<file path="src/rtl/butterfly_pkg.sv">
// butterfly_pkg: default widths plus fixed-point truncation and reduction helpers.
// Build option BUTTERFLY_SAT_EN turns wrapping reduction into saturation.
package butterfly_pkg;

    localparam int DW_DEF   = 16;
    localparam int FRAC_DEF = 11;
    localparam int WW       = 64;

    typedef logic signed [WW-1:0] wide_t;

    // Arithmetic shift right that rounds toward zero instead of toward -inf.
    function automatic wide_t trunc_zero(wide_t p, int frac);
        wide_t bias;
        bias = p[WW-1] ? (wide_t'(1) <<< frac) - wide_t'(1) : '0;
        return (p + bias) >>> frac;
    endfunction

    function automatic logic fits(wide_t v, int dw);
        wide_t lim;
        lim = wide_t'(1) <<< (dw - 1);
        return (v < lim) && (v >= -lim);
    endfunction

    function automatic wide_t reduce(wide_t v, int dw);
`ifdef BUTTERFLY_SAT_EN
        wide_t lim;
        lim = wide_t'(1) <<< (dw - 1);
        if (v >= lim) return lim - wide_t'(1);
        if (v < -lim) return -lim;
        return v;
`else
        return (v <<< (WW - dw)) >>> (WW - dw);
`endif
    endfunction

endpackage

</file>
<file path="src/rtl/butterfly_r2_pipe_if.sv">
// butterfly_r2_pipe_if: operand/result valid-ready bundle of butterfly_r2_pipe.
// Unaffected by BUTTERFLY_SAT_EN.
interface butterfly_r2_pipe_if
    import butterfly_pkg::*;
#(
    parameter int DW = DW_DEF
) ();
    logic            in_valid;
    logic            in_ready;
    logic [2*DW-1:0] x0;
    logic [2*DW-1:0] x1;
    logic [2*DW-1:0] tw;
    logic            inv;
    logic            scale;
    logic            out_valid;
    logic            out_ready;
    logic [2*DW-1:0] y0;
    logic [2*DW-1:0] y1;
    logic            ovf;

    modport slave (
        input  in_valid, x0, x1, tw, inv, scale, out_ready,
        output in_ready, out_valid, y0, y1, ovf
    );

    modport master (
        output in_valid, x0, x1, tw, inv, scale, out_ready,
        input  in_ready, out_valid, y0, y1, ovf
    );
endinterface

</file>
<file path="src/rtl/cmul_pipe.sv">
// cmul_pipe: S1 operand register with twiddle conjugation, S2 partial products.
// Both stages advance only while en is high; unaffected by BUTTERFLY_SAT_EN.
module cmul_pipe
    import butterfly_pkg::*;
#(
    parameter int DW   = DW_DEF,
    parameter int FRAC = FRAC_DEF
) (
    input  logic                 clk,
    input  logic                 reset,
    input  logic                 en,
    input  logic                 in_valid,
    input  logic [2*DW-1:0]      x0,
    input  logic [2*DW-1:0]      x1,
    input  logic [2*DW-1:0]      tw,
    input  logic                 inv,
    input  logic                 scale,
    output logic                 p_valid,
    output logic [2*DW-1:0]      p_x0,
    output logic                 p_scale,
    output logic signed [DW-1:0] rr,
    output logic signed [DW-1:0] ii,
    output logic signed [DW-1:0] ri,
    output logic signed [DW-1:0] ir
);
    logic                 s1_valid_q, s1_valid_d;
    logic [2*DW-1:0]      s1_x0_q, s1_x0_d;
    logic [2*DW-1:0]      s1_x1_q, s1_x1_d;
    logic [2*DW-1:0]      s1_w_q, s1_w_d;
    logic                 s1_scale_q, s1_scale_d;
    logic                 s2_valid_q, s2_valid_d;
    logic [2*DW-1:0]      s2_x0_q, s2_x0_d;
    logic                 s2_scale_q, s2_scale_d;
    logic signed [DW-1:0] rr_q, rr_d, ii_q, ii_d;
    logic signed [DW-1:0] ri_q, ri_d, ir_q, ir_d;
    logic signed [DW-1:0] w_im;
    logic signed [DW-1:0] a_re, a_im, b_re, b_im;

    assign a_re = s1_x1_q[2*DW-1:DW];
    assign a_im = s1_x1_q[DW-1:0];
    assign b_re = s1_w_q[2*DW-1:DW];
    assign b_im = s1_w_q[DW-1:0];

    always_comb begin
        s1_valid_d = s1_valid_q;
        s1_x0_d    = s1_x0_q;
        s1_x1_d    = s1_x1_q;
        s1_w_d     = s1_w_q;
        s1_scale_d = s1_scale_q;
        s2_valid_d = s2_valid_q;
        s2_x0_d    = s2_x0_q;
        s2_scale_d = s2_scale_q;
        rr_d = rr_q;
        ii_d = ii_q;
        ri_d = ri_q;
        ir_d = ir_q;
        w_im = tw[DW-1:0];
        if (inv) w_im = -tw[DW-1:0];
        if (en) begin
            s1_valid_d = in_valid;
            s1_x0_d    = x0;
            s1_x1_d    = x1;
            s1_w_d     = {tw[2*DW-1:DW], w_im};
            s1_scale_d = scale;
            s2_valid_d = s1_valid_q;
            s2_x0_d    = s1_x0_q;
            s2_scale_d = s1_scale_q;
            rr_d = DW'(trunc_zero(wide_t'(a_re) * wide_t'(b_re), FRAC));
            ii_d = DW'(trunc_zero(wide_t'(a_im) * wide_t'(b_im), FRAC));
            ri_d = DW'(trunc_zero(wide_t'(a_re) * wide_t'(b_im), FRAC));
            ir_d = DW'(trunc_zero(wide_t'(a_im) * wide_t'(b_re), FRAC));
        end
    end

    always_ff @(posedge clk) begin
        if (reset) begin
            s1_valid_q <= 1'b0;
            s1_x0_q    <= '0;
            s1_x1_q    <= '0;
            s1_w_q     <= '0;
            s1_scale_q <= 1'b0;
            s2_valid_q <= 1'b0;
            s2_x0_q    <= '0;
            s2_scale_q <= 1'b0;
            rr_q <= '0;
            ii_q <= '0;
            ri_q <= '0;
            ir_q <= '0;
        end else begin
            s1_valid_q <= s1_valid_d;
            s1_x0_q    <= s1_x0_d;
            s1_x1_q    <= s1_x1_d;
            s1_w_q     <= s1_w_d;
            s1_scale_q <= s1_scale_d;
            s2_valid_q <= s2_valid_d;
            s2_x0_q    <= s2_x0_d;
            s2_scale_q <= s2_scale_d;
            rr_q <= rr_d;
            ii_q <= ii_d;
            ri_q <= ri_d;
            ir_q <= ir_d;
        end
    end

    assign p_valid = s2_valid_q;
    assign p_x0    = s2_x0_q;
    assign p_scale = s2_scale_q;
    assign rr      = rr_q;
    assign ii      = ii_q;
    assign ri      = ri_q;
    assign ir      = ir_q;
endmodule

</file>
<file path="src/rtl/butterfly_r2_pipe.sv">
// butterfly_r2_pipe: 3-stage radix-2 complex butterfly with global stall.
// Define BUTTERFLY_SAT_EN for saturating (instead of wrapping) outputs.
module butterfly_r2_pipe
    import butterfly_pkg::*;
#(
    parameter int DW   = DW_DEF,
    parameter int FRAC = FRAC_DEF
) (
    input  logic              clk,
    input  logic              reset,
    butterfly_r2_pipe_if.slave bus
);
    logic                 en;
    logic                 p_valid, p_scale;
    logic [2*DW-1:0]      p_x0;
    logic signed [DW-1:0] rr, ii, ri, ir;
    logic                 out_valid_q, out_valid_d;
    logic [2*DW-1:0]      y0_q, y0_d, y1_q, y1_d;
    logic                 ovf_q, ovf_d;
    logic                 any_ovf;
    wide_t                m_re, m_im;
    wide_t                s [4];
    logic [DW-1:0]        r [4];

    assign en = !out_valid_q || bus.out_ready;

    cmul_pipe #(
        .DW   (DW),
        .FRAC (FRAC)
    ) u_cmul (
        .clk      (clk),
        .reset    (reset),
        .en       (en),
        .in_valid (bus.in_valid),
        .x0       (bus.x0),
        .x1       (bus.x1),
        .tw       (bus.tw),
        .inv      (bus.inv),
        .scale    (bus.scale),
        .p_valid  (p_valid),
        .p_x0     (p_x0),
        .p_scale  (p_scale),
        .rr       (rr),
        .ii       (ii),
        .ri       (ri),
        .ir       (ir)
    );

    // Wide sums are exact, so they equal the DW+2-bit results.
    always_comb begin
        m_re = wide_t'(rr) - wide_t'(ii);
        m_im = wide_t'(ri) + wide_t'(ir);
        s[0] = wide_t'($signed(p_x0[2*DW-1:DW])) + m_re;
        s[1] = wide_t'($signed(p_x0[DW-1:0])) + m_im;
        s[2] = wide_t'($signed(p_x0[2*DW-1:DW])) - m_re;
        s[3] = wide_t'($signed(p_x0[DW-1:0])) - m_im;
        any_ovf = 1'b0;
        for (int i = 0; i < 4; i++) begin
            if (p_scale) s[i] = s[i] >>> 1;
            any_ovf = any_ovf | !fits(s[i], DW);
            r[i] = DW'(reduce(s[i], DW));
        end
        out_valid_d = out_valid_q;
        y0_d  = y0_q;
        y1_d  = y1_q;
        ovf_d = ovf_q;
        if (en) begin
            out_valid_d = p_valid;
            if (p_valid) begin
                y0_d  = {r[0], r[1]};
                y1_d  = {r[2], r[3]};
                ovf_d = ovf_q | any_ovf;
            end
        end
    end

    always_ff @(posedge clk) begin
        if (reset) begin
            out_valid_q <= 1'b0;
            y0_q        <= '0;
            y1_q        <= '0;
            ovf_q       <= 1'b0;
        end else begin
            out_valid_q <= out_valid_d;
            y0_q        <= y0_d;
            y1_q        <= y1_d;
            ovf_q       <= ovf_d;
        end
    end

    assign bus.in_ready  = en;
    assign bus.out_valid = out_valid_q;
    assign bus.y0        = y0_q;
    assign bus.y1        = y1_q;
    assign bus.ovf       = ovf_q;
endmodule

</file>
<file path="src/flat_wrapper.sv">
// flat-port wrapper written by rule: the top's interface ports become plain ports
module butterfly_r2_pipe_flat import butterfly_pkg::*;
#(
    parameter int DW   = DW_DEF,
    parameter int FRAC = FRAC_DEF
)
  (clk, reset, bus_in_valid, bus_x0, bus_x1, bus_tw, bus_inv, bus_scale, bus_out_ready, bus_in_ready, bus_out_valid, bus_y0, bus_y1, bus_ovf);
  butterfly_r2_pipe_if #(.DW(DW)) bus_i ();
  input  logic clk;
  input  logic reset;
  input wire logic [$bits(bus_i.in_valid)-1:0] bus_in_valid;
  input wire logic [$bits(bus_i.x0)-1:0] bus_x0;
  input wire logic [$bits(bus_i.x1)-1:0] bus_x1;
  input wire logic [$bits(bus_i.tw)-1:0] bus_tw;
  input wire logic [$bits(bus_i.inv)-1:0] bus_inv;
  input wire logic [$bits(bus_i.scale)-1:0] bus_scale;
  input wire logic [$bits(bus_i.out_ready)-1:0] bus_out_ready;
  output wire logic [$bits(bus_i.in_ready)-1:0] bus_in_ready;
  output wire logic [$bits(bus_i.out_valid)-1:0] bus_out_valid;
  output wire logic [$bits(bus_i.y0)-1:0] bus_y0;
  output wire logic [$bits(bus_i.y1)-1:0] bus_y1;
  output wire logic [$bits(bus_i.ovf)-1:0] bus_ovf;
  assign bus_i.in_valid = bus_in_valid;
  assign bus_i.x0 = bus_x0;
  assign bus_i.x1 = bus_x1;
  assign bus_i.tw = bus_tw;
  assign bus_i.inv = bus_inv;
  assign bus_i.scale = bus_scale;
  assign bus_i.out_ready = bus_out_ready;
  assign bus_in_ready = bus_i.in_ready;
  assign bus_out_valid = bus_i.out_valid;
  assign bus_y0 = bus_i.y0;
  assign bus_y1 = bus_i.y1;
  assign bus_ovf = bus_i.ovf;
  butterfly_r2_pipe #(.DW(DW), .FRAC(FRAC)) u_core (.clk(clk), .reset(reset), .bus(bus_i));
endmodule
</file>
<file path="config.mk">
export PLATFORM = asap7
export DESIGN_NAME = butterfly_r2_pipe_flat
export DESIGN_NICKNAME = d
export VERILOG_FILES = /design/src/rtl/butterfly_pkg.sv /design/src/rtl/butterfly_r2_pipe_if.sv /design/src/rtl/cmul_pipe.sv /design/src/rtl/butterfly_r2_pipe.sv /design/src/flat_wrapper.sv
export SDC_FILE = /design/constraint.sdc
export NUM_CORES = 2
export LEC_CHECK = 0
export BUFFER_PORTS_ARGS = -buffer_cell BUFx2_ASAP7_75t_R
export CAP_MARGIN = 10
export CORE_ASPECT_RATIO = 1.4
export CORE_UTILIZATION = 25
export CORNER = BC
export CTS_CLUSTER_SIZE = 30
export DETAILED_ROUTE_END_ITERATION = 10
export GPL_TIMING_DRIVEN = 1
export SLEW_MARGIN = 40
export SYNTH_ARGS = -nofsm -noshare
export SYNTH_HDL_FRONTEND = slang
export SYNTH_SLANG_ARGS = --single-unit
export TNS_END_PERCENT = 1
</file>
<file path="constraint.sdc">
# times in ps, capacitances in fF
create_clock -name clk -period 2180 [get_ports clk]
set_input_delay 327 -clock clk [delete_from_list [all_inputs] [get_ports clk]]
set_output_delay 327 -clock clk [all_outputs]
set_load 2 [all_outputs]
</file>
<file path="asap7_excerpts/config.mk">
# Some lines of asap7/config.mk
# A value set with ?= is a default, which the design's own settings replace.
export DONT_USE_CELLS          = *x1p*_ASAP7* *xp*_ASAP7*
export DONT_USE_CELLS          += SDF* ICG*
export IO_PLACER_H             ?= M4
export IO_PLACER_V             ?= M5
export PLACE_DENSITY ?= 0.60
export MIN_ROUTING_LAYER       ?= M2
export MIN_CLK_ROUTING_LAYER   ?= M4
export MAX_ROUTING_LAYER       ?= M7
</file>
<file path="asap7_excerpts/tech.lef">
# Some lines of asap7/lef/asap7_tech_1x_201209.lef
LAYER M2
  TYPE ROUTING ;
  DIRECTION HORIZONTAL ;
  WIDTH 0.018 ;
  PITCH 0.045 0.036 ;
END M2
LAYER M3
  TYPE ROUTING ;
  DIRECTION VERTICAL ;
  PITCH 0.036 ;
  WIDTH 0.018 ;
END M3
LAYER M4
  TYPE ROUTING ;
  DIRECTION HORIZONTAL ;
  PITCH 0.048 ;
  WIDTH 0.024 ;
END M4
LAYER M5
  TYPE ROUTING ;
  DIRECTION VERTICAL ;
  PITCH 0.048 ;
  WIDTH 0.024 ;
END M5
LAYER M6
  TYPE ROUTING ;
  DIRECTION HORIZONTAL ;
  PITCH 0.064 ;
  WIDTH 0.032 ;
END M6
LAYER M7
  TYPE ROUTING ;
  DIRECTION VERTICAL ;
  PITCH 0.064 ;
  WIDTH 0.032 ;
  TYPE ROUTING ;
  DIRECTION VERTICAL ;
END M7
# Some lines of asap7/lef/asap7sc7p5t_28_R_1x_220121a.lef
SITE asap7sc7p5t
  CLASS CORE ;
  SIZE 0.054 BY 0.270 ;
END asap7sc7p5t
</file>
<file path="asap7_excerpts/setRC.tcl">
# Some lines of asap7/setRC.tcl
# Resistance in kohm and capacitance in fF, per um of wire. Final timing uses extracted values instead.
set_layer_rc -layer M2 -resistance 4.62311E-02 -capacitance 1.84542E-01
set_layer_rc -layer M3 -resistance 3.63251E-02 -capacitance 1.53955E-01
set_layer_rc -layer M4 -resistance 2.03083E-02 -capacitance 1.89434E-01
set_layer_rc -layer M5 -resistance 1.93005E-02 -capacitance 1.71593E-01
set_layer_rc -layer M6 -resistance 1.18619E-02 -capacitance 1.76146E-01
set_layer_rc -layer M7 -resistance 1.25311E-02 -capacitance 1.47030E-01
set_wire_rc -signal -resistance 3.23151E-02 -capacitance 1.73323E-01
set_wire_rc -clock -resistance 5.13971E-02 -capacitance 1.44549E-01
</file>
<file path="asap7_excerpts/cells.lib">
/* Excerpt of the cell library that the flow read, with its values unchanged. Cells: for some kinds
   of gate, the type with the most total area after synthesis. Some cells of the worst setup path
   after synthesis are included. Delay tables are given for some arcs of that path, cut to the rows
   and columns near its slews and loads. Units and nominal conditions, the same in each file, are
   given once. Other cells, attributes and tables are omitted. */
/* asap7/lib/NLDM/asap7sc7p5t_INVBUF_RVT_FF_nldm_220122.lib.gz */
library (asap7sc7p5t_INVBUF_RVT_FF_nldm_211120) {
  delay_model : table_lookup;
  capacitive_load_unit (1,ff);
  leakage_power_unit : "1pW";
  time_unit : "1ps";
  voltage_unit : "1V";
  nom_temperature : 0;
  nom_voltage : 0.77;
  operating_conditions (PVT_0P77V_0C) {
    process : 1;
    temperature : 0;
    voltage : 0.77;
  }
  lu_table_template (delay_template_7x7_x1) {
    variable_1 : input_net_transition;
    variable_2 : total_output_net_capacitance;
  }
  cell (INVx1_ASAP7_75t_R) {
    area : 0.04374;
    leakage_power () {
      value : 32.6162;
    }
    pin (Y) {
      direction : output;
      function : "!A";
      max_capacitance : 46.08;
      timing () {
        related_pin : "A";
        timing_sense : negative_unate;
        timing_type : combinational;
        cell_rise (delay_template_7x7_x1) {
          index_1 ("10, 20, 40, 80");
          index_2 ("1.44, 2.88");
          values ( \
            "8.77241, 12.5882", \
            "11.5546, 16.0743", \
            "15.3862, 21.4407", \
            "20.7902, 28.861" \
          );
        }
      }
    }
    pin (A) {
      direction : input;
      capacitance : 0.683716;
      rise_capacitance : 0.683678;
      fall_capacitance : 0.683716;
    }
  }
}
/* asap7/lib/NLDM/asap7sc7p5t_OA_RVT_FF_nldm_211120.lib.gz */
library (asap7sc7p5t_OA_RVT_FF_nldm_211120) {
  lu_table_template (delay_template_7x7_x1) {
    variable_1 : input_net_transition;
    variable_2 : total_output_net_capacitance;
  }
  cell (OA211x2_ASAP7_75t_R) {
    area : 0.11664;
    pin (Y) {
      direction : output;
      function : "(A1 * B * C) + (A2 * B * C)";
      max_capacitance : 92.16;
      timing () {
        related_pin : "A2";
        timing_sense : positive_unate;
        timing_type : combinational;
        cell_fall (delay_template_7x7_x1) {
          index_1 ("5, 10");
          index_2 ("1.44, 2.88");
          values ( \
            "22.2619, 25.0591", \
            "23.5575, 26.3436" \
          );
        }
      }
    }
    pin (A1) {
      direction : input;
      capacitance : 0.541166;
      rise_capacitance : 0.536639;
      fall_capacitance : 0.541166;
    }
    pin (A2) {
      direction : input;
      capacitance : 0.570419;
      rise_capacitance : 0.570067;
      fall_capacitance : 0.570419;
    }
    pin (B) {
      direction : input;
      capacitance : 0.437017;
      rise_capacitance : 0.437017;
      fall_capacitance : 0.430291;
    }
    pin (C) {
      direction : input;
      capacitance : 0.447261;
      rise_capacitance : 0.447261;
      fall_capacitance : 0.439142;
    }
  }
}
/* asap7/lib/NLDM/asap7sc7p5t_SIMPLE_RVT_FF_nldm_211120.lib.gz */
library (asap7sc7p5t_SIMPLE_RVT_FF_nldm_250407) {
  lu_table_template (delay_template_7x7) {
    variable_1 : input_net_transition;
    variable_2 : total_output_net_capacitance;
  }
  cell (FAx1_ASAP7_75t_R) {
    area : 0.20412;
    cell_leakage_power : 145.43;
    leakage_power () {
      value : 145.43;
    }
    pin (CON) {
      direction : output;
      function : "(!A * !B) + (!A * !CI) + (!B * !CI)";
      max_capacitance : 46.08;
    }
    pin (SN) {
      direction : output;
      function : "(A * B * !CI) + (A * !B * CI) + (!A * B * CI) + (!A * !B * !CI)";
      max_capacitance : 46.08;
      timing () {
        related_pin : "B";
        timing_sense : non_unate;
        timing_type : combinational;
        cell_fall (delay_template_7x7) {
          index_1 ("20, 40, 80");
          index_2 ("2.88, 5.76, 11.52");
          values ( \
            "57.5141, 92.8292, 163.034", \
            "63.7409, 99.1487, 169.394", \
            "75.2914, 111.829, 182.271" \
          );
        }
      }
    }
    pin (A) {
      direction : input;
      capacitance : 2.04328;
      rise_capacitance : 2.04328;
      fall_capacitance : 2.0414;
    }
    pin (B) {
      direction : input;
      capacitance : 2.24198;
      rise_capacitance : 2.23871;
      fall_capacitance : 2.24198;
    }
    pin (CI) {
      direction : input;
      capacitance : 1.65129;
      rise_capacitance : 1.64904;
      fall_capacitance : 1.65129;
    }
  }
  cell (NOR2x1_ASAP7_75t_R) {
    area : 0.08748;
    cell_leakage_power : 45.8729;
    leakage_power () {
      value : 45.8729;
    }
    pin (Y) {
      direction : output;
      function : "(!A * !B)";
      max_capacitance : 46.08;
      timing () {
        related_pin : "A";
        timing_sense : negative_unate;
        timing_type : combinational;
        cell_rise (delay_template_7x7) {
          index_1 ("10, 20, 40, 80");
          index_2 ("2.88, 5.76, 11.52");
          values ( \
            "13.8263, 21.2394, 35.9857", \
            "16.2116, 23.694, 38.4751", \
            "19.708, 28.227, 43.2802", \
            "24.5239, 34.8944, 52.2046" \
          );
        }
      }
    }
    pin (A) {
      direction : input;
      capacitance : 1.08944;
      rise_capacitance : 1.05275;
      fall_capacitance : 1.08944;
    }
    pin (B) {
      direction : input;
      capacitance : 1.10419;
      rise_capacitance : 1.10419;
      fall_capacitance : 1.10223;
    }
  }
  cell (XNOR2x2_ASAP7_75t_R) {
    area : 0.16038;
    pin (Y) {
      direction : output;
      function : "(A * B) + (!A * !B)";
      max_capacitance : 92.16;
      timing () {
        related_pin : "A";
        timing_sense : non_unate;
        timing_type : combinational;
        cell_rise (delay_template_7x7) {
          index_1 ("40, 80");
          index_2 ("1.44, 2.88");
          values ( \
            "26.8231, 29.0927", \
            "31.0096, 33.2846" \
          );
        }
      }
    }
    pin (A) {
      direction : input;
      capacitance : 1.08224;
      rise_capacitance : 1.07583;
      fall_capacitance : 1.08224;
    }
    pin (B) {
      direction : input;
      capacitance : 1.01434;
      rise_capacitance : 1.01434;
      fall_capacitance : 0.918217;
    }
  }
}
/* asap7/lib/NLDM/asap7sc7p5t_SEQ_RVT_FF_nldm_220123.lib */
library (asap7sc7p5t_SEQ_RVT_FF_nldm_220123) {
  cell (DFFHQNx1_ASAP7_75t_R) {
    area : 0.2916;
    leakage_power () {
      value : 150.698;
    }
    pin (QN) {
      direction : output;
      function : "IQN";
      max_capacitance : 46.08;
    }
    pin (CLK) {
      direction : input;
      capacitance : 0.52201;
      rise_capacitance : 0.517449;
      fall_capacitance : 0.52201;
    }
    pin (D) {
      direction : input;
      capacitance : 0.62135;
      rise_capacitance : 0.62135;
      fall_capacitance : 0.619256;
    }
    ff (IQN,IQNN) {
      clocked_on : "CLK";
      next_state : "!D";
    }
  }
}
</file>
After elaboration in Yosys (flattened, before gate mapping) --
Index checks and enable logic that the tools add are counted.
Word-level totals: word-level logic and storage cells 63, bits in registers 262, input bits 102, output and inout bits 67
Operators by class: multiplexer cells 9, add/sub/neg operators 11, reductions and logical operators 11, bitwise gates (word level) 4, order comparisons 8, multiply operators 4
Operators by type and width (count):
- greater-or-equal comparator 64 x 16 -> 1 bit (second input constant) | 4
- less-than comparator 64 x 17 -> 1 bit (second input constant) | 4
- two-way mux 63 bit | 4
- multiplier 16 x 16 -> 32 bit | 4
- adder 27 x 12 -> 27 bit | 4
- two-way mux 11 bit | 4
- adder 16 x 17 -> 18 bit | 2
- subtractor 16 x 17 -> 18 bit | 2
- adder 16 x 16 -> 17 bit | 1
- subtractor 16 x 16 -> 17 bit | 1
- two-way mux 16 bit | 1
- negation 16 bit | 1
- zero test 1 bit | 5
- logical AND 1 bit | 4
- OR 1 bit | 4
- AND reduction 2 bit | 1
- logical OR 1 bit | 1

Longest topological paths before layout --
depth after elaboration 10, gate-level depth with buffers 37, gate-level depth less buffers 35

Hierarchy --
From an unflattened synthesis, not the netlist that was laid out.
Unflattened totals: cell total of the unflattened synthesis 7541, area, all modules 840.056 um2
Modules (own cells, without submodules):
- cmul_pipe | instances 1, sequential area each 57.154 um2, cells an instance 6296, area an instance 693.541 um2
- butterfly_r2_pipe | instances 1, sequential area each 19.246 um2, cells an instance 1245, area an instance 146.514 um2

Least setup slack after synthesis --
No wires, ideal clock.
kind reg2reg, from register u_core.u_cmul.s1_x1_q[15], to register u_core.u_cmul.ir_q[9], in the netlist u_core.u_cmul.ir[9], setup slack 1311.1 ps, stages on the path, launching flop included 30, arrival time 858.8 ps, library setup time 10.1 ps, data required time 2169.9 ps, path buffers 6, cells stage by stage DFFHQNx1 BUFx2 BUFx2 BUFx2 BUFx2 NOR2x1 FAx1 FAx1 INVx1 FAx1 XNOR2x2 XNOR2x2 XNOR2x2 XNOR2x2 FAx1 XOR2x2 OA211x2 OA211x2 AND4x1 AOI221x1 INVx1 NOR2x1 AO222x2 OA211x2 BUFx2 AND4x1 BUFx2 NAND2x1 XNOR2x2 OA211x2
On the way: cells in the longest elaborated chain, start to end 3
Ends and longest elaborated chain:
- start, declared | line cmul_pipe.sv:28 | logic [2*DW-1:0] s1_x1_q, s1_x1_d;
- start signal, assigned | line cmul_pipe.sv:79 | s1_x1_q <= '0;
- start signal, assigned | line cmul_pipe.sv:92 | s1_x1_q <= s1_x1_d;
- multiplier 16 x 16 -> 32 bit (*) | line cmul_pipe.sv:71 | ir_d = DW'(trunc_zero(wide_t'(a_im) * wide_t'(b_re), FRAC));
- two-way mux 11 bit | line butterfly_pkg.sv:14 | bias = p[WW-1] ? (wide_t'(1) <<< frac) - wide_t'(1) : '0;
- adder 27 x 12 -> 27 bit (*) | line butterfly_pkg.sv:15 | return (p + bias) >>> frac;
- end signal, assigned | line cmul_pipe.sv:101 | ir_q <= ir_d;
- end, declared | line cmul_pipe.sv:35 | logic signed [DW-1:0] ri_q, ri_d, ir_q, ir_d;
Mark *: on every way between the ends. The rest lies on a longest branch, timed or not. A chain may end at the register's enable or synchronous reset.

Worst setup path in the final report --
from register u_core.u_cmul.s1_x1_q[0], to register u_core.u_cmul.ii_q[15], in the netlist u_core.u_cmul.ii[15]
On the way: cells in the longest elaborated chain, start to end 3
Ends and longest elaborated chain:
- multiplier 16 x 16 -> 32 bit (*) | line cmul_pipe.sv:69 | ii_d = DW'(trunc_zero(wide_t'(a_im) * wide_t'(b_im), FRAC));
- two-way mux 11 bit | line butterfly_pkg.sv:14
- adder 27 x 12 -> 27 bit (*) | line butterfly_pkg.sv:15
- end signal, assigned | line cmul_pipe.sv:99 | ii_q <= ii_d;
- end, declared | line cmul_pipe.sv:34 | logic signed [DW-1:0] rr_q, rr_d, ii_q, ii_d;
Marked as above.

Use of the excerpt's cells after synthesis --
Instances and area:
- FAx1 | count 986, area of all instances 201.262 um2
- NOR2x1 | count 1010, area of all instances 88.355 um2
- DFFHQNx1 | count 262, area of all instances 76.399 um2
- INVx1 | count 1677, area of all instances 73.352 um2
- XNOR2x2 | count 384, area of all instances 61.586 um2
- OA211x2 | count 248, area of all instances 28.927 um2
- types not in the excerpt (41) | count 2318, area of all instances 241.212 um2
- total | count 6885, area of all instances 771.092 um2

Worst setup path after synthesis, arc by arc --
No wires, ideal clock.
Start of the path: kind reg2reg, launch clock arrival 0.0 ps
Arcs:
- DFFHQNx1 | arc CLK -> QN, edges rise -> fall, input slew 0.0 ps, fanout 4, load 3.23 fF, cell delay 41.1 ps
- BUFx2 | arc A -> Y, edges fall -> fall, input slew 26.4 ps, fanout 10, load 8.27 fF, cell delay 28.8 ps
- BUFx2 | arc A -> Y, edges fall -> fall, input slew 23.6 ps, fanout 10, load 7.98 fF, cell delay 27.7 ps
- BUFx2 | arc A -> Y, edges fall -> fall, input slew 22.9 ps, fanout 10, load 6.77 fF, cell delay 26.1 ps
- BUFx2 | arc A -> Y, edges fall -> fall, input slew 19.9 ps, fanout 10, load 10.38 fF, cell delay 29.7 ps
- NOR2x1 | arc A -> Y, edges fall -> rise, input slew 28.5 ps, fanout 5, load 11.00 fF, cell delay 39.2 ps
- FAx1 | arc B -> SN, edges rise -> fall, input slew 67.1 ps, fanout 5, load 5.35 fF, cell delay 102.6 ps
- FAx1 | arc A -> CON, edges fall -> rise, input slew 81.2 ps, fanout 6, load 5.02 fF, cell delay 54.2 ps
- FAx1 | arc CON -> SN, edges rise -> fall, input slew 80.0 ps, fanout 1, load 0.68 fF, cell delay 16.9 ps
- INVx1 | arc A -> Y, edges fall -> rise, input slew 33.2 ps, fanout 1, load 1.65 fF, cell delay 14.9 ps
- FAx1 | arc CI -> CON, edges rise -> fall, input slew 18.2 ps, fanout 6, load 4.91 fF, cell delay 32.3 ps
- XNOR2x2 | arc A -> Y, edges fall -> rise, input slew 58.1 ps, fanout 1, load 1.01 fF, cell delay 28.1 ps
- [7 not listed]
- AND4x1 | arc D -> Y, edges rise -> rise, input slew 8.8 ps, fanout 3, load 3.09 fF, cell delay 30.3 ps
- AOI221x1 | arc B1 -> Y, edges rise -> fall, input slew 24.2 ps, fanout 2, load 1.11 fF, cell delay 17.1 ps
- INVx1 | arc A -> Y, edges fall -> rise, input slew 22.8 ps, fanout 2, load 1.71 fF, cell delay 13.0 ps
- NOR2x1 | arc B -> Y, edges rise -> fall, input slew 16.0 ps, fanout 1, load 0.56 fF, cell delay 7.6 ps
- AO222x2 | arc B2 -> Y, edges fall -> fall, input slew 11.3 ps, fanout 3, load 2.38 fF, cell delay 33.9 ps
- OA211x2 | arc A1 -> Y, edges fall -> fall, input slew 13.8 ps, fanout 1, load 0.58 fF, cell delay 22.5 ps
- BUFx2 | arc A -> Y, edges fall -> fall, input slew 9.1 ps, fanout 6, load 4.98 fF, cell delay 19.7 ps
- AND4x1 | arc D -> Y, edges fall -> fall, input slew 15.4 ps, fanout 1, load 0.58 fF, cell delay 14.9 ps
- BUFx2 | arc A -> Y, edges fall -> fall, input slew 5.9 ps, fanout 6, load 5.63 fF, cell delay 19.5 ps
- NAND2x1 | arc A -> Y, edges fall -> rise, input slew 17.0 ps, fanout 1, load 1.01 fF, cell delay 12.3 ps
- XNOR2x2 | arc B -> Y, edges rise -> fall, input slew 13.5 ps, fanout 1, load 0.57 fF, cell delay 24.9 ps
- OA211x2 | arc A2 -> Y, edges fall -> fall, input slew 6.4 ps, fanout 1, load 0.62 fF, cell delay 21.0 ps
At the end point: arrival time 858.8 ps, data required time 2169.9 ps, setup slack 1311.1 ps

==> results_dict.tcl <==
set metrics [dict create \
    combPwrFrac_pct 82.5 \
    die-area_um2 3310 \
    cts_tree "built" \
    cts.sinks 262 \
    crit_end "u_core.u_cmul.ii[15]$_SDFFE_PP0P_" \
    std_cell_rows 243 \
    routed_via_density 7.00 \
    diodes 0 \
    endpoint_kind "flip-flop" \
    worst_pin_slew_ps 187 \
    worstSetupStartpoint "u_core.u_cmul.s1_x1_q[0]$_SDFFE_PP0P_" \
    gr-total-overflow 0 \
    netlist_instances 6885 \
    wl_mm 18.0 \
    grt_usage_pct 6.58 \
    fill_cells 13200 \
    power_switching_mw 1.35 \
    cap_violations 0 \
    pwr-share-seq_pct 9.7 \
    ir_worst_vdd_mv 1.86 \
    grt_pass1_wl_mm 27.9 \
    via_count 51600 \
    die_y_um 67.7 \
    max_freq_ghz 1.11 \
    post-route-util_pct 25.8 \
    syn_avg_cell_area_um2 0.112 \
    nets 7846 \
    maxSlewViolCount 0 \
    areaGrowthSynthToFinish_pct 2.92 \
    reg2reg_setup_slack_ps 1279 \
    start_util_pct 25.1 \
    internal_power_mw 1.56 \
    fin_skew_ps 10.8 \
    p_clk_share_pct 7.9 \
    drive_gt1_share_pct 29.5 \
    cp-start-kind "flip-flop" \
    ff2ff_path_depth 24 \
    cts_setup_buffers 0 \
    fin_crit_ps 901 \
    place_congestion 0.582 \
    fin_cells 7380 \
    status "completed" \
    numCtsBuffers 20 \
    p_leak_nw 568 \
    netlist_area_um2 771 \
    drt_pass1_iterations 4 \
    grt_max_degree 155 \
    cts_hold_buf 0 \
    post-place-ws_ps 1284 \
    cts_htree_levels 1 \
    finalCritPeriodShare_pct 41.3 \
    drc_errors 0 \
    clockBufferDepth 3 \
    drt_iter0_drc 1174 \
    port_buffers 168 \
    dieWidth_um 48.9 \
    ys_ff_latch 262 \
    crit_fanout 27 \
    post_cts_resized 0 \
    relSlewSlack_pct 41.7 \
    synthDistinctLibCells 47 \
    placedCellCount 7335 \
    hold_viol 0 \
    clk_latency_ps 74 \
    antenna_left 0 \
    yosys_warnings 1 \
    worstSetupPathType "flip-flop to flip-flop" \
    hold_class "flip-flop to flip-flop" \
    p_per_area_nw_per_um2 3660 \
    syn_nets 7973 \
    finalSetupViolCount 0 \
    ios 169 \
    cp_data_required_time_ps 2239 \
    hpwl_mm 14.2 \
    setup_slack_ps 1279 \
    clk_transition_reported_paths_ps 15 \
    p_sw_share_pct 46.4 \
    r2r_start "u_core.u_cmul.s1_x1_q[0]$_SDFFE_PP0P_" \
    rsz0062_at_grt "no" \
    arrival_ps 960 \
    setup_tns_ps 0 \
    yosysSeqAreaShare_pct 9.91 \
    coreArea_um2 3080 \
    cts_root_buf "BUFx16f" \
    grt_pass1_vias 51200 \
    reg2reg_to "u_core.u_cmul.ii[15]$_SDFFE_PP0P_" \
    post_drt_wl_per_cell_um 2.44 \
]
[worst min path at each step]
stage                                      from                     endpoint  slack (ps)  cells past startpoint
floorplan           u_core.bus.ovf$_SDFFE_PP0P_  u_core.bus.ovf$_SDFFE_PP0P_          35                      1
global placement    u_core.bus.ovf$_SDFFE_PP0P_  u_core.bus.ovf$_SDFFE_PP0P_          39                      1
detailed placement  u_core.bus.ovf$_SDFFE_PP0P_  u_core.bus.ovf$_SDFFE_PP0P_          39                      1
CTS                 u_core.bus.ovf$_SDFFE_PP0P_  u_core.bus.ovf$_SDFFE_PP0P_          39                      1
global route        u_core.bus.ovf$_SDFFE_PP0P_  u_core.bus.ovf$_SDFFE_PP0P_          40                      1
finish              u_core.bus.ovf$_SDFFE_PP0P_  u_core.bus.ovf$_SDFFE_PP0P_          39                      1
[power groups by stage]
stage          sequential [mW]  clock [mW]  combinational (mW)
6_report                 0.280       0.228                2.39
5_1_grt                  0.282       0.239                2.50
4_1_cts                  0.281       0.233                2.40
3_5_place_dp             0.286           0                2.40
3_3_place_gp             0.287           0                2.38
2_1_floorplan            0.271           0                2.17
[registers in the layout (all words and copies together), names as in the netlist, 16 cells and up]
name	flops
u_core.u_cmul.s1_w_q	32
u_core.u_cmul.s1_x0_q	32
u_core.u_cmul.rr	16
u_core.u_cmul.ir	16
u_core.u_cmul.ri	16
u_core.u_cmul.ii	16
u_core.u_cmul.s1_x1_q	32
u_core.u_cmul.p_x0	32
u_core.bus.y1	32
u_core.bus.y0	32
[cell type report]
cell class,count,area (µm²),share of cell area (%)
Multi-Input combinational cell,4545,592,74.6
Sequential cell,262,76.4,9.63
Inverter,1678,73.5,9.26
Timing Repair Buffer,251,21.8,2.75
Tap cell,608,17.7,2.23
Clock buffer,26,9.56,1.21
Clock inverter,10,2.52,0.318
[through the flow]
step | power, mW | instance area, µm² | hold slack [ps]
after floorplan | 2.44 | 771 | 35.3
after global placement | 2.66 | 779 | 38.9
after detailed placement | 2.68 | 779 | 38.8
after CTS | 2.91 | 791 | 39.0
after global routing | 3.02 | 794 | 40.1
final | 2.90 | 794 | 38.7
[critical path, cell delays in order, from the launching register on]
cell	delay, ps
DFFHQNx1	95
BUFx3	46
NOR2x1	23
FAx1	37
INVx1	15
FAx1	69
OR3x1	32
INVx1	14
FAx1	51
NOR2x1	18
FAx1	85
AO22x1	38
OA211x2	29
AO221x1	26
OR4x1	31
AO21x1	20
AOI21x1	12
OA211x2	25
NOR3x1	11
OR5x1	49
OR3x1	38
OR4x1	33
XOR2x2	29
OR3x1	12
AND4x1	22
[cell usage after synthesis, drive strengths merged]
library cell | number | share of area [%]
NOR2 | 1010 | 11
AND3 | 56 | 0.64
OR4 | 30 | 0.40
AO221 | 18 | 0.34
AND4 | 28 | 0.37
AO31 | 10 | 0.30
XNOR2 | 386 | 8.0
AO211 | 15 | 0.45
FA | 986 | 26
BUF | 400 | 3.8
AOI211 | 35 | 0.79
OA31 | 9 | 0.26
AO22 | 8 | 0.14
OA21 | 137 | 1.8
XOR2 | 250 | 5.2
AOI21 | 36 | 0.54
OA211 | 248 | 3.8
OR3 | 147 | 1.7
MAJ | 179 | 3.0
AO21 | 144 | 1.6
AOI22 | 1 | 0.019
INV | 1678 | 9.5
AO222 | 1 | 0.023
AOI221 | 1 | 0.026
AO32 | 10 | 0.15
NAND2 | 257 | 2.9
DFFHQN | 262 | 9.9
OA22 | 6 | 0.11
OA222 | 5 | 0.11
OAI22 | 9 | 0.17
OAI21 | 33 | 0.50
OR5 | 9 | 0.14
NOR3 | 14 | 0.29
AND2 | 206 | 2.3
AND5 | 5 | 0.076
OR2 | 251 | 2.8
NAND3 | 5 | 0.10
[routing by layer]
layer,track usage (%),wire (µm),vias up
M1,-,-,18100
M4,1.64,1860,207
M6,0,1,0
M3,15.1,9850,2705
M7,0,0,-
M2,14.2,6040,30600
M5,0.730,286,4
[cell families after synthesis]
family / share of synthesized area, %
buffers and inverters: 13.3
xor gates and xnor gates: 13.2
DFF: 9.91
AOI/OAI and AO/OA: 11.1
adders and majority gates: 29.1
and+or+nand+nor: 23.2
[cell usage in the layout, fill, tap and decap left out, drive strengths merged, types with 6 or more instances in the layout]
master and instances:
INV 1683, NOR2 1010, FA 986, XNOR2 386, BUF 277, DFFHQN 262, NAND2 257, OR2 251
XOR2 250, OA211 248, AND2 206, MAJ 179, OR3 147, AO21 144, OA21 137, AND3 56
AOI21 36, AOI211 35, OAI21 33, OR4 30, AND4 28, AO221 18, AO211 15, NOR3 14
AO31 10, AO32 10, OAI22 9, OR5 9, OA31 9, AO22 8, OA22 6
No activity file was read; power rests on OpenSTA's default activity.
